`config.mk`:
```
export PLATFORM = asap7
export DESIGN_NAME = multi_channel_stream_arbiter
export DESIGN_NICKNAME = d
export VERILOG_FILES = /design/src/rtl/stream_pkg.sv /design/src/rtl/stream_fifo.sv /design/src/rtl/multi_channel_stream_arbiter.sv
export SDC_FILE = /design/constraint.sdc
export NUM_CORES = 1
export LEC_CHECK = 0
export BUFFER_PORTS_ARGS = -buffer_cell BUFx2_ASAP7_75t_R
export CORE_ASPECT_RATIO = 1.75
export CORE_MARGIN = 1.5
export CORE_UTILIZATION = 40
export CORNER = BC
export CTS_CLUSTER_DIAMETER = 20
export CTS_CLUSTER_SIZE = 40
export DETAILED_ROUTE_END_ITERATION = 16
export PLACE_DENSITY = 0.58
export SYNTH_ARGS = -nofsm -noshare
export SYNTH_HDL_FRONTEND = slang
export SYNTH_HIERARCHICAL = 1
export SYNTH_MINIMUM_KEEP_SIZE = 0
export SYNTH_SLANG_ARGS = --single-unit
```
`constraint.sdc`:
```
# times in ps, capacitances in fF
create_clock -name clk -period 377 [get_ports clk]
set_clock_uncertainty 10 [all_clocks]
set_input_delay 75.4 -clock clk [delete_from_list [all_inputs] [get_ports clk]]
set_output_delay 75.4 -clock clk [all_outputs]
set_load 5 [all_outputs]
```
`src/rtl/stream_pkg.sv`:
```
// stream_pkg: shared arbitration mode type and width helper for the stream arbiter
package stream_pkg;

    typedef enum logic {ARB_RR, ARB_FIXED} arb_mode_e;

    function automatic int clog2_min1(input int n);
        return (n > 1) ? $clog2(n) : 1;
    endfunction

endpackage

```
`src/rtl/stream_fifo.sv`:
```
// stream_fifo: single-clock FIFO with registered occupancy, one instance per input channel
module stream_fifo #(
    parameter int DATA_WIDTH = 32,
    parameter int FIFO_DEPTH = 4,
    localparam int AW        = $clog2(FIFO_DEPTH),
    localparam int LVL_W     = AW + 1
) (
    input  logic                  clk,
    input  logic                  rst_n,
    input  logic                  push,
    input  logic                  pop,
    input  logic [DATA_WIDTH-1:0] wdata,
    output logic [DATA_WIDTH-1:0] rdata,
    output logic                  full,
    output logic                  empty,
    output logic [LVL_W-1:0]      level
);

    logic [DATA_WIDTH-1:0] mem [FIFO_DEPTH];
    logic [AW-1:0]         wr_ptr;
    logic [AW-1:0]         rd_ptr;
    logic                  do_push;
    logic                  do_pop;

    assign full    = level == LVL_W'(FIFO_DEPTH);
    assign empty   = level == '0;
    assign do_push = push && !full;
    assign do_pop  = pop && !empty;
    assign rdata   = mem[rd_ptr];

    // Storage array needs no reset; only pointers and level define what is valid
    always_ff @(posedge clk)
        if (do_push) mem[wr_ptr] <= wdata;

    // Pointers wrap naturally since the depth is a power of two
    always_ff @(posedge clk or negedge rst_n)
        if (!rst_n) begin
            wr_ptr <= '0;
            rd_ptr <= '0;
            level  <= '0;
        end else begin
            wr_ptr <= wr_ptr + AW'(do_push);
            rd_ptr <= rd_ptr + AW'(do_pop);
            level  <= level + LVL_W'(do_push) - LVL_W'(do_pop);
        end

endmodule

```
`src/rtl/multi_channel_stream_arbiter.sv`:
```
// multi_channel_stream_arbiter: per-channel FIFOs merged onto one tagged output stream
module multi_channel_stream_arbiter
    import stream_pkg::*;
#(
    parameter int        NUM_CHANNELS = 4,
    parameter int        DATA_WIDTH   = 32,
    parameter int        FIFO_DEPTH   = 4,
    parameter arb_mode_e ARB_MODE     = ARB_RR,
    localparam int       CH_W         = clog2_min1(NUM_CHANNELS),
    localparam int       LVL_W        = $clog2(FIFO_DEPTH) + 1
) (
    input  logic                             clk,
    input  logic                             rst_n,
    input  logic [NUM_CHANNELS-1:0]          in_valid,
    output logic [NUM_CHANNELS-1:0]          in_ready,
    input  logic [NUM_CHANNELS*DATA_WIDTH-1:0] in_data,
    output logic                             out_valid,
    input  logic                             out_ready,
    output logic [DATA_WIDTH-1:0]            out_data,
    output logic [CH_W-1:0]                  out_channel,
    output logic [NUM_CHANNELS*LVL_W-1:0]    fifo_level
);

    logic                  in_en;
    logic [NUM_CHANNELS-1:0] fifo_full;
    logic [NUM_CHANNELS-1:0] fifo_empty;
    logic [DATA_WIDTH-1:0] fifo_rdata [NUM_CHANNELS];
    logic [CH_W-1:0]       last_grant;
    logic [CH_W-1:0]       grant;
    logic [CH_W-1:0]       cand;
    logic                  found;
    logic                  load;

    assign load = (!out_valid || out_ready) && found;

    for (genvar c = 0; c < NUM_CHANNELS; c++) begin : g_ch
        assign in_ready[c] = in_en && !fifo_full[c];
        stream_fifo #(
            .DATA_WIDTH(DATA_WIDTH),
            .FIFO_DEPTH(FIFO_DEPTH)
        ) u_fifo (
            .clk  (clk),
            .rst_n(rst_n),
            .push (in_valid[c] && in_ready[c]),
            .pop  (load && grant == CH_W'(c)),
            .wdata(in_data[c*DATA_WIDTH +: DATA_WIDTH]),
            .rdata(fifo_rdata[c]),
            .full (fifo_full[c]),
            .empty(fifo_empty[c]),
            .level(fifo_level[c*LVL_W +: LVL_W])
        );
    end

    // Input enable comes up one edge after reset release so nothing is accepted on the release edge
    always_ff @(posedge clk or negedge rst_n)
        if (!rst_n) in_en <= 1'b0;
        else        in_en <= 1'b1;

    // Grant search: fixed mode scans from channel 0, round robin scans from the channel after the last grant
    always_comb begin
        grant = '0;
        cand  = '0;
        found = 1'b0;
        for (int i = 0; i < NUM_CHANNELS; i++) begin
            cand = CH_W'((ARB_MODE == ARB_FIXED) ? i : (int'(last_grant) + 1 + i) % NUM_CHANNELS);
            if (!found && !fifo_empty[cand]) begin
                found = 1'b1;
                grant = cand;
            end
        end
    end

    // Round-robin pointer advances only when a word is actually popped
    always_ff @(posedge clk or negedge rst_n)
        if (!rst_n)    last_grant <= CH_W'(NUM_CHANNELS - 1);
        else if (load) last_grant <= grant;

    // Output register: reloads whenever empty or being consumed, otherwise holds the pending word
    always_ff @(posedge clk or negedge rst_n)
        if (!rst_n) begin
            out_valid   <= 1'b0;
            out_data    <= '0;
            out_channel <= '0;
        end else if (load) begin
            out_valid   <= 1'b1;
            out_data    <= fifo_rdata[grant];
            out_channel <= grant;
        end else if (out_ready) begin
            out_valid   <= 1'b0;
        end

endmodule
```
==> metrics list, run 1 <==
* Run status: complete, no violations
- Relative max-transition margin: 45.6%
* M4 capacity usage during global routing: 2.41%
* Crit end category: flip-flop
- Synthesis handed over a netlist of 3228 instances.
- Power share of the combinational group: 51.9%
- Based on the critical path, the design can be clocked at up to 2880 MHz.
* Initial cell density of the core: 40.4%
- CP Class: reg -> reg
- Count leader, synth: AO21x1
- After synthesis, the cell types taking the most area are DFFHQNx1, AO21x1, NOR2x1.
* Ratio of cells with drive above 1 in the final layout: 28.6%
- Proportion of power drawn by flip-flops and latches: 39.2%
- The die is 45.2 um tall.
* Footprint of the flip-flops and latches: 174 um^2
- In the synthesized netlist the async set-or-reset flop fraction comes to 11.4%.
- The final route contains 26600 vias.
- Summing every instance area after synthesis gives 408 um^2.
- Once layout is done, the placed cells without fillers occupy 423 um^2.
- Cell at the root of the clock tree: BUFx8
* Wire length per cell: 2.60 um
- Before CTS, the worst setup slack after placement is 40.0 ps.
- Number of global-route vias before repair: 23400
- The final layout contains routed wiring with a total length of 9.57 mm.
- Max Slew Vio Count: 0
* Share of synthesized area occupied by flip-flops and latches: 42.8%
- Clock transition time at the flip-flop clock pins of the worst setup and hold paths: 30 ps
- Placement Rows: 155
- Die Outline Area: 1230 um^2
- In this run the number of H-tree levels came out at 1.
* Worst path setup slack after routing: 29.8 ps
- TritonCTS clock tree: built
- The worst setup path is launched from a flip-flop.
- The congestion estimate from routability-driven global placement came to 0.579.
* Pin slew with the least headroom to its limit: 174 ps
- Yosys reg bits: 578
- Design internal power: 0.00854 W
- Setup repair after global routing missed its margin: no
* Syn Area/Cell: 0.126 um^2
* M2 wire length: 3.85 mm
* Worst hold path class: in -> reg
* DRC violation count after routing: 0
* Leakage power summed over all cells: 247 nW
* Clock Latency Late Sink: 78 ps
- Once detail routing completed, the nets flagged for antenna violations numbered 0.
- Portion of total power attributed to the clock network: 8.9%
* Worst-case vdd ir drop: 8.49 mV
* CTS sink cnt: 578
- The routed design could run at a clock period as short as 347 ps.
- Summed over all instances, the cell type with the most area after synthesis is DFFHQNx1.
- Pwr Total: 0.0135 W
- Entering global routing, the biggest net connects 75 pins.
- Number of endpoints failing setup at the final stage: 0
- M2 track demand over resource in global routing: 20.8%
* Wire length of the first global-routing pass: 13.9 mm
- Global routing used 18.9% of the available M3 tracks.
- Along the worst path, the maximum fanout reaches 24.
- At the worst endpoint, the required time is 425 ps.
* DR vias/cell: 7.22
* Total negative slack: 0 ps
* Commonest cells in the netlist: AO21x1, DFFHQNx1, NOR2x1
- For this run, the number of Yosys warnings is 36.
* TritonCTS Buffers: 18
* Area share of the largest cell type after synthesis: 36.6%
* Count of boundary I/O pins: 186
* Final hold viol count: 0
- 1st-iter DRT viols: 582
- For this design the total switching power over the nets is 0.00491 W.
- Once placement finished, the instance area stood at 414 um^2.
* Highest-utilization routing layer at the global route stage: M2
- The first TritonRoute pass finished after 5 iterations.
- Horizontal die dimension: 27.1 um
- Multi-input logic area: 190 um^2
* PortBufs: 185
- M4 wirelength from detailed routing: 810 um
- Signal arrival time at the worst endpoint: 395 ps
* Share of total power consumed by net switching: 36.5%
- In the detailed route, the total length drawn on M3 is 4.71 mm.
- The net count of the finished layout is 3509.
- The repair_antennas step left the layout with diodes totalling 0.
* Number of maximum-capacitance violations: 0
- Clock tree buffer depth: 3
- Counting distinct cell types in the post-synthesis netlist gives 37.
- In this run the power density over the cells is 31800 nW/um^2.
- The total area inside the core boundary comes to 1010 um^2.
- After layout, the worst path uses 92.1% of the clock period.
- From synthesis to final layout, the design area changed by 3.89%.
* Post-detailed-placement half-perimeter wirelength: 6.64 mm
- Fill cells in the final layout number 5205.
- In the global route stage, overall resource usage came out at 9.02%.
- Flop-to-flop setup slack: 30 ps
- Prevailing post-synth register cell: DFFHQNx1
* Total gr overflow: 0
power groups by stage:
stage / clock [W] / combinational (W) / sequential [W]
3_5_place_dp: 0 / 0.00697 / 0.00538
5_1_grt: 0.00127 / 0.00729 / 0.00534
2_1_floorplan: 0 / 0.00619 / 0.00531
3_3_place_gp: 0 / 0.00695 / 0.00538
6_report: 0.00120 / 0.00698 / 0.00527
4_1_cts: 0.00122 / 0.00700 / 0.00528
worst paths after layout:
path,endpoint,depth (start not counted),start
max,g_ch[3].u_fifo/level[2],10,g_ch[2].u_fifo/level[0]
min,g_ch[0].u_fifo/mem[3][11],2,in_data[11]
max reg2reg,g_ch[3].u_fifo/level[2],10,g_ch[2].u_fifo/level[0]
min reg2reg,out_channel[0],1,out_channel[0]
max in group asynchronous,last_grant[1],3,rst_n
min in group asynchronous,g_ch[3].u_fifo/wr_ptr[0],2,rst_n
final cells by class:
class,instances,area share [%]
Tie cell,67,0.692
Inverter,394,4.08
Sequential cell,578,41.2
Clock buffer,24,1.42
Tap cell,310,2.14
Clock inverter,1,0.103
Timing Repair Buffer,296,5.57
Multi-Input combinational cell,2015,44.8
routing by layer:
metal | vias to the layer above | share of wire, %
M6 | 0 | 0
M1 | 10700 | -
M3 | 1149 | 49
M5 | 0 | 2.2
M4 | 103 | 8.5
M2 | 14700 | 40
M7 | - | 0
placed cells by master (no fill, tap or decap), types with 8 or more instances in the layout:
master	n
BUFx3	52
TIEHIx1	67
OA21x2	40
AO32x1	19
NAND2x1	131
XNOR2x2	18
AND2x2	172
XOR2x2	8
OR3x1	8
OR2x2	14
OR3x2	19
BUFx16f	16
NOR2x1	460
DFFASRHQNx1	66
AO221x1	17
BUFx6f	17
AND3x1	140
NAND2x2	8
AO21x1	575
DFFHQNx1	512
OA211x2	143
INVx1	392
BUFx2	232
AO21x2	212
stage by stage:
| stage | hold slack (ps) | util (%) | instances |
|---|---|---|---|
| 2_1_floorplan | 28.3 | - | 3290 |
| 3_3_place_gp | 30.3 | 41.1 | 3618 |
| 3_5_place_dp | 31.2 | 41.1 | 3618 |
| 4_1_cts | 0.0331 | 41.9 | 3672 |
| 5_1_grt | 0.495 | 42.0 | 3685 |
| 6_report | 3.68 | 42.0 | 3685 |
sequential cells by signal (all words and copies together) (netlist names):
| name | flops |
|---|---|
| g_ch.u_fifo/wr_ptr | 8 |
| last_grant | 2 |
| out_valid | 1 |
| g_ch.u_fifo/level | 12 |
| g_ch.u_fifo/rd_ptr | 8 |
| out_channel | 2 |
| g_ch.u_fifo/mem | 512 |
| out_data | 32 |
| in_en | 1 |
worst max-delay path, stage by stage, from the launching register on:
cell and delay (ps):
DFFASRHQNx1 59, AND3x1 38, AND4x2 38, NOR2x2 9, OA211x2 43, AND2x4 32
INVx1 19, OR2x2 20, OR2x2 16, FAx1 14, XNOR2x2 23
timing repair:
action | 4_1_cts | 5_1_grt
setup buffers | 0 | 0
gates resized for setup | 0 | 0
hold buffers | 29 | 13
hold endpoints to repair | 68 | 23
logic make-up after synthesis:
family / synth area share, %
flip-flops: 42.8
buffers and inverters: 10.6
AO/OA/AOI/OAI: 24.3
other: 0.0537
adder cells (fa/ha/maj): 0.200
XOR/XNOR: 1.02
AND/OR/NAND/NOR: 21.1
(Power assumes the default switching activity.)
==> run 2, diff against run 1 <==
ABC_AREA = 1   (was default)
==> run 2 against run 1 <==
  * Core utilization shrank 0.45 points
  * First-iteration DRC count shrank 28%
  * Synthesized cell count grew 23%
  * Largest power group unchanged
  * Critical path type unchanged
  * Die area grew 26%
  * Global-route usage grew 0.16 points
  * Non-clock buffer count grew 3
  * Clock power grew 21%
==> metrics list, run 2 <==
- Area share of the largest cell type after synthesis: 28.5%
- Total negative slack: 0 ps
- The mapped netlist covers 523 um^2.
* Final Net Count: 4133
* Initial cell density of the core: 40.3%
- After detailed routing, the number of remaining DRC violations is 0.
* Flip-flop count of the largest register, all copies and words added: 512
- Measured along the x axis, the die boundary spans 30.3 um.
* Cell at the root of the clock tree: BUFx16f
- Final Wtd Congestion: 0.556
* TritonCTS clock tree: built
* Number of global-route vias before repair: 28700
- The routed design has 12.1 mm of wire.
- Yosys attributes the largest share of cell area to DFFHQNx1, OAI21x1, NAND2x1.
- Across all hold checks on the routed design, the worst slack comes to 14.7 ps.
- Vert. Die Dim: 50.8 um
* Overall Global Routing Usage: 9.18%
* Share of total power consumed by net switching: 48.5%
* Prevailing post-synth register cell: DFFHQNx1
* Multi-input logic area: 290 um^2
- Share of synthesized area occupied by flip-flops and latches: 33.3%
- Power Density: 30900 nW/um^2
- On the critical path, the stage with the largest delay is an instance of DFFASRHQNx1.
* Count of boundary I/O pins: 186
* Cells after DPL: 4405
* Critical Path Most Common Cell: NAND2x2
- In this run the worst hold path is classified as in -> reg.
- For the pin with the worst max-slew slack, the measured transition is 296 ps.
- The tool flagged a number of max-cap violations equal to 0.
- The number of clock buffers added by TritonCTS is 18.
- Shortest clock period the worst path allows after layout: 370 ps
- CP Buf/Inv Count: 1
- After clock tree synthesis, the flow added hold-fix buffers numbering 0.
- For this run, the slowest stage of the critical path takes 58 ps.
* Register name with the most flops: g_ch.u_fifo/mem
- Placement Rows: 176
- Synthesis produced 3976 cells.
- Along the worst path, the maximum fanout reaches 4.
- VDD sags by at most 13.0 mV.
- The repair_antennas step left the layout with diodes totalling 0.
- DR vias/cell: 7.11
* Footprint of the flip-flops and latches: 174 um^2
* Cell type with the highest aggregate area in the netlist: DFFHQNx1
- Per report_power, the combinational group accounts for 60.3% of the total.
- Of the cells placed in the final design, the portion with a size suffix greater than 1 is 16.1%.
- The final-report hold violation count is 0.
- Number of buffers inserted to repair setup after CTS: 0
* Count of placed standard cells in the final layout, fillers left out: 4442
- Number of endpoints failing setup at the final stage: 0
* Largest registers: g_ch.u_fifo/mem (512), out_data (32), g_ch.u_fifo/level (12)
* Syn Area/Cell: 0.132 um^2
- Standard cell core area: 1300 um^2
- Layout fillers: 6568
- Die Outline Area: 1540 um^2
- Clock transition time at the flip-flop clock pins of the worst setup and hold paths: 33 ps
- Clock latency on the worst-skew pair, taken at its later pin, is 71 ps.
* Yosys reg bits: 578
- Leading cell type in the layout, fill and taps excluded: NAND2x1
- Net switching power: 0.00809 W
* Proportion of power drawn by flip-flops and latches: 31.0%
- Measured on the finished design, the core utilization comes to 41.6%.
- Headroom to the max-slew limit came out at 7.58%.
- Counting every sink on the clock net gives 578.
- No sink is reached through more buffers than the 3 on the longest clock path.
- The run finished with clean final reports.
* Commonest cells in the netlist: NAND2x1, INVx1, OAI21x1
- The number of gates resized after CTS was 0.
* Total gr overflow: 0
* Max Slew Vio Count: 0
- Leakage power summed over all cells: 312 nW
* Design internal power: 0.00857 W
- Counting flops with an async set or reset pin after synthesis yields a share of 11.4%.
- After detailed routing, the average wire length per cell comes to 2.72 um.
- At the worst endpoint, the arrival time is 414 ps.
- Antenna-violating nets left: 0
- Data on the critical path is required at its endpoint by 421 ps.
- Commonest non-fill, non-tap cells in the layout: NAND2x1, OAI21x1, INVx1
* Maximum number of pins on one net before global-route repair: 76
* Initial DRT Pass Iterations: 4
* Max H-tree Level: 1
- Area delta synth->final: 3.12%
- The clock network burns 8.7% of the power.
- Post-detailed-placement half-perimeter wirelength: 8.44 mm
- The critical path is of the reg -> reg type.
- PortBufs: 185
- Traced cell by cell, the critical path runs through NAND2x2 -> NOR2x1 -> NOR2x1 -> OAI21x1 -> NAND2x2 -> NOR2x2 -> NAND2x1 -> OR2x2 -> NAND2x2 -> INVx3 -> NAND2x2 -> NOR2x1 -> OAI21x1 -> XOR2x2 -> AND2x4 -> FAx1 -> XOR2x2.
- Cell family with the largest share of critical-path delay: simple AND/OR/NAND/NOR gates
- The synthesized netlist contains 30 unique library cells.
- Maximum clock frequency: 2700 MHz
- Via count: 31600
- The worst path uses 98.1% of the clock period.
* Count leader, synth: NAND2x1
- The worst setup path is captured at a flip-flop.
- 1st-iter DRT viols: 419
- During synthesis, Yosys emitted a total of 36 warnings.
- Wire length of the first global-routing pass: 17.7 mm
- Kind of start point of the critical path: flip-flop
[run 2: changes by cell type after synthesis, moves of 130 or more]
cell,previous run,this run
NAND2x1,131,677
AO21x2,212,0
OA211x2,143,0
NAND3x1,0,307
NOR2x1,460,26
AND2x2,172,42
OAI21x1,6,544
AND3x1,140,1
INVx1,392,547
[run 2: worst reg2reg max path: stages (launching register included)]
cell	delay [ps]
DFFASRHQNx1	58
NAND2x2	17
NOR2x1	17
NOR2x1	18
OAI21x1	15
NAND2x2	16
NOR2x2	16
NAND2x1	17
OR2x2	19
NAND2x2	10
INVx3	11
NAND2x2	10
NOR2x1	12
OAI21x1	18
XOR2x2	27
AND2x4	16
FAx1	16
XOR2x2	29
[run 2: power groups by stage]
stage,registers (W),clock network (W),logic (W)
after floorplan,0.00518,0,0.00889
final,0.00516,0.00145,0.0101
after detailed placement,0.00527,0,0.0101
after CTS,0.00517,0.00147,0.0101
after global placement,0.00526,0,0.0100
after global routing,0.00523,0.00152,0.0105
[run 2: cells by family after synthesis]
logic type / synth area share [%]
buffers and inverters: 11.4
AO/OA/AOI/OAI: 23.0
flip-flops: 33.3
XOR/XNOR: 1.04
adder cells (fa/ha/maj): 0.156
AND/OR/NAND/NOR: 31.1
other: 0.0418
[run 2: metal layers]
layer / wire length [um] / vias to the layer above / part of all wire, % / global-route usage, %
M4: 869 / 105 / 7.2 / 2.08
M1: - / 12500 / - / -
M5: 311 / 0 / 2.6 / 1.74
M3: 6210 / 1066 / 51 / 19.5
M6: 0 / 0 / 0 / 0
M7: 0 / - / 0 / 0
M2: 4690 / 18000 / 39 / 21.1
[run 2: per-stage QoR]
step	setup slack [ps]	instance area, um^2	power, W
2_1_floorplan	-5.14	527	0.0141
3_3_place_gp	14.4	530	0.0153
3_5_place_dp	13.4	530	0.0153
4_1_cts	8.75	539	0.0167
5_1_grt	-0.0508	540	0.0173
6_report	7.00	540	0.0167
[run 2: layout make-up]
| type | count | area share (%) |
|---|---|---|
| tap | 441 | 2.38 |
| sequential | 578 | 32.3 |
| inverter | 555 | 4.57 |
| tie | 67 | 0.543 |
| timing repair buffer | 299 | 4.86 |
| clock buffer | 26 | 1.57 |
| multi-input combinational | 2475 | 53.7 |
| clock inverter | 1 | 0.0811 |
[run 2: final timing paths]
kind,from,endpoint,slack [ps],cells after the start
min in group asynchronous,rst_n,g_ch[0].u_fifo/wr_ptr[1],15,1
max in group asynchronous,rst_n,g_ch[3].u_fifo/wr_ptr[1],261,2
setup reg to reg,g_ch[3].u_fifo/level[0],g_ch[0].u_fifo/level[2],7,17
hold reg to reg,g_ch[3].u_fifo/mem[0][11],g_ch[3].u_fifo/mem[0][11],25,1
hold / removal,in_data[113],g_ch[3].u_fifo/mem[2][17],15,3
setup / recovery,g_ch[3].u_fifo/level[0],g_ch[0].u_fifo/level[2],7,17
==> run 3, diff against run 2 <==
CORE_UTILIZATION = 50   (was 40)
PLACE_DENSITY = 0.69   (was 0.58)
SKIP_LAST_GASP = 1   (was default)
==> run 3 against run 2 <==
  * Count of clock-buffer cells in the layout down 1
  * Cell count down 2.6%
  * Via count up 0.65%
  * Non-clock buffer count up 12
  * Worst setup slack better by 1.6 ps
  * Final area down 0.46%
==> metrics list, run 3 (synthesized netlist as in run 2, its figures left out) <==
- Run status: complete, no violations
- Critical path's slowest cell: DFFASRHQNx1
- Per report_power, the sequential group accounts for 31.0% of the total.
- Initial cell density of the core: 50.3%
- Max H-tree Level: 1
- Net switching is 48.3% of the power.
* Power share of the combinational group: 60.4%
- Once layout is complete, the utilization of the core stands at 51.6%.
- For the worst setup path, the data arrival time is 412 ps.
* Area delta synth->final: 2.64%
- PortBufs: 185
* DR vias/cell: 7.34
- For this run, design rule violations remaining after detail routing come to 0.
- Portion of total power attributed to the clock network: 8.6%
- The layout has 5452 filler cells.
* Clock tree buffer depth: 3
- Dividing the detail-routed wire length by the instance count gives 2.57 um.
- Wire length reported by the detailed router: 11.1 mm
- The final-report hold violation count came to 0.
* CP Class: reg -> reg
- At the worst endpoint, the required time is 420 ps.
* Maximum number of pins on one net before global-route repair: 67
* Leakage power summed over all cells: 313 nW
- In the final layout, the registers with the most flip-flops are g_ch.u_fifo/mem (512), out_data (32), g_ch.u_fifo/level (12).
* Cells after DPL: 4292
- Placement Rows: 158
- Horizontal die dimension: 27.5 um
- For the finished layout, the period the worst path requires is 368 ps.
- Standard cell core area: 1040 um^2
- Global routing used 10.5% of the available tracks across all layers.
- Power Density: 30900 nW/um^2
* Worst-path fanout max: 5
- Via count: 31800
- In the final layout, the share of cells above drive strength 1 is 16.4%.
- Leaving out fill and tap cells, the most frequent cells in the layout are NAND2x1, OAI21x1, INVx1.
* Wire length of the first global-routing pass: 16.8 mm
- Gates resized during post-CTS repair numbered 0.
- The first detailed-routing pass ran for 4 iterations.
* TritonCTS Buffers: 18
- The kind of cell with the highest combined delay along the critical path is simple AND/OR/NAND/NOR gates.
- Antenna cells: 0
- The number of buffers and inverters on the critical path is 4.
* Net switching power: 0.00802 W
- Final Net Count: 4145
- Design internal power: 0.00858 W
- Once detail routing completed, the nets flagged for antenna violations numbered 0.
* TritonCTS clock tree: built
- Total negative slack: 0 ps
- Final worst-path cycle share: 97.7%
- The detailed router finished its first iteration with 463 violations.
* Pin slew with the least headroom to its limit: 220 ps
* Max stage delay on crit path: 55 ps
* Maximum clock frequency: 2710 MHz
* Number of global-route vias before repair: 28800
* Relative max-transition margin: 31.2%
- The final-report max-slew violation count was 0.
* Register name with the most flops: g_ch.u_fifo/mem
* Number of endpoints failing setup at the final stage: 0
- Total gr overflow: 0
- In this run the count of I/O pins placed on the die edge is 186.
* Crit end category: flip-flop
* Post-detailed-placement half-perimeter wirelength: 7.96 mm
- Max-cap violations in this run came to 0.
- By instance count, the cell type seen most on the critical path is NOR2x1.
- After clock tree synthesis, the clock-pin slew on the worst setup and hold paths is 32 ps.
- The worst setup path is launched from a flip-flop.
- Clock Latency Late Sink: 73 ps
- The worst hold path belongs to the class in -> reg.
* CTS sink cnt: 578
- The congestion estimate from routability-driven global placement came to 0.562.
* Vert. Die Dim: 45.8 um
- Number of buffers inserted by hold repair at cts: 0
* Cell chain of the critical path: INVx2 -> NOR2x1 -> NOR2x1 -> NOR2x1 -> NAND2x1 -> NAND2x1 -> INVx1 -> AOI21x1 -> AOI21x1 -> BUFx6f -> AND3x1 -> OAI21x1 -> XOR2x2 -> AND2x4 -> FAx1 -> INVx1
- Across the VDD grid, the largest voltage drop is 13.2 mV.
- Leading cell type in the layout, fill and taps excluded: NAND2x1
- Count of placed standard cells in the final layout, fillers left out: 4328
- Number of buffers inserted to repair setup after CTS: 2
* Die Outline Area: 1260 um^2
* Flip-flop count of the largest register, all copies and words added: 512
- Cell at the root of the clock tree: BUFx16f
-- run 3: per-layer routing --
layer	routed length (um)	global-route usage (%)	up-vias
M7	0	0	-
M6	0	0	0
M5	283	1.91	0
M4	981	2.07	117
M3	5790	22.6	1336
M2	4080	24.1	17900
M1	-	-	12500
-- run 3: worst reg2reg max path, stage delays in order, from the launching register on --
cell	delay, ps
DFFASRHQNx1	55
INVx2	18
NOR2x1	21
NOR2x1	18
NOR2x1	17
NAND2x1	12
NAND2x1	13
INVx1	14
AOI21x1	12
AOI21x1	24
BUFx6f	20
AND3x1	21
OAI21x1	18
XOR2x2	32
AND2x4	15
FAx1	30
INVx1	9
-- run 3: worst paths after layout --
| kind | startpoint | end | slack (ps) | cells past startpoint |
|---|---|---|---|---|
| max in group asynchronous | rst_n | g_ch[3].u_fifo/level[0] | 265 | 2 |
| min in group asynchronous | rst_n | g_ch[1].u_fifo/level[2] | 15 | 1 |
| setup reg to reg | g_ch[3].u_fifo/level[2] | g_ch[1].u_fifo/level[1] | 9 | 16 |
| hold / removal | in_data[77] | g_ch[2].u_fifo/mem[0][13] | 14 | 3 |
| hold reg to reg | g_ch[3].u_fifo/mem[2][6] | g_ch[3].u_fifo/mem[2][6] | 25 | 1 |
| setup / recovery | g_ch[3].u_fifo/level[2] | g_ch[1].u_fifo/level[1] | 9 | 16 |
-- run 3: power by group through the flow --
stage / registers [W] / clock network [W] / logic [W]
6_report: 0.00515 / 0.00143 / 0.0100
5_1_grt: 0.00521 / 0.00150 / 0.0105
4_1_cts: 0.00515 / 0.00144 / 0.00999
3_5_place_dp: 0.00526 / 0 / 0.00995
3_3_place_gp: 0.00524 / 0 / 0.00990
2_1_floorplan: 0.00518 / 0 / 0.00889
-- run 3: area by class of cell --
cell class,count,area [um^2],share of cell area [%]
well taps,316,9.21,1.72
tie cells,67,2.93,0.546
repair buffers,311,27.4,5.11
inverters,555,24.7,4.59
clock inverters,1,0.437,0.0814
multi-input cells,2475,290,53.9
flip-flops and latches,578,174,32.5
clock buffers,25,8.40,1.56
-- run 3: metrics by stage --
step	worst slack, ps	hold slack, ps	power [W]	area (um^2)
3_5_place_dp	4.58	24.4	0.0152	527
4_1_cts	3.21	9.98	0.0166	536
3_3_place_gp	8.83	24.1	0.0151	527
5_1_grt	-1.45	8.12	0.0172	537
2_1_floorplan	-5.14	23.4	0.0141	527
6_report	8.55	13.8	0.0166	537
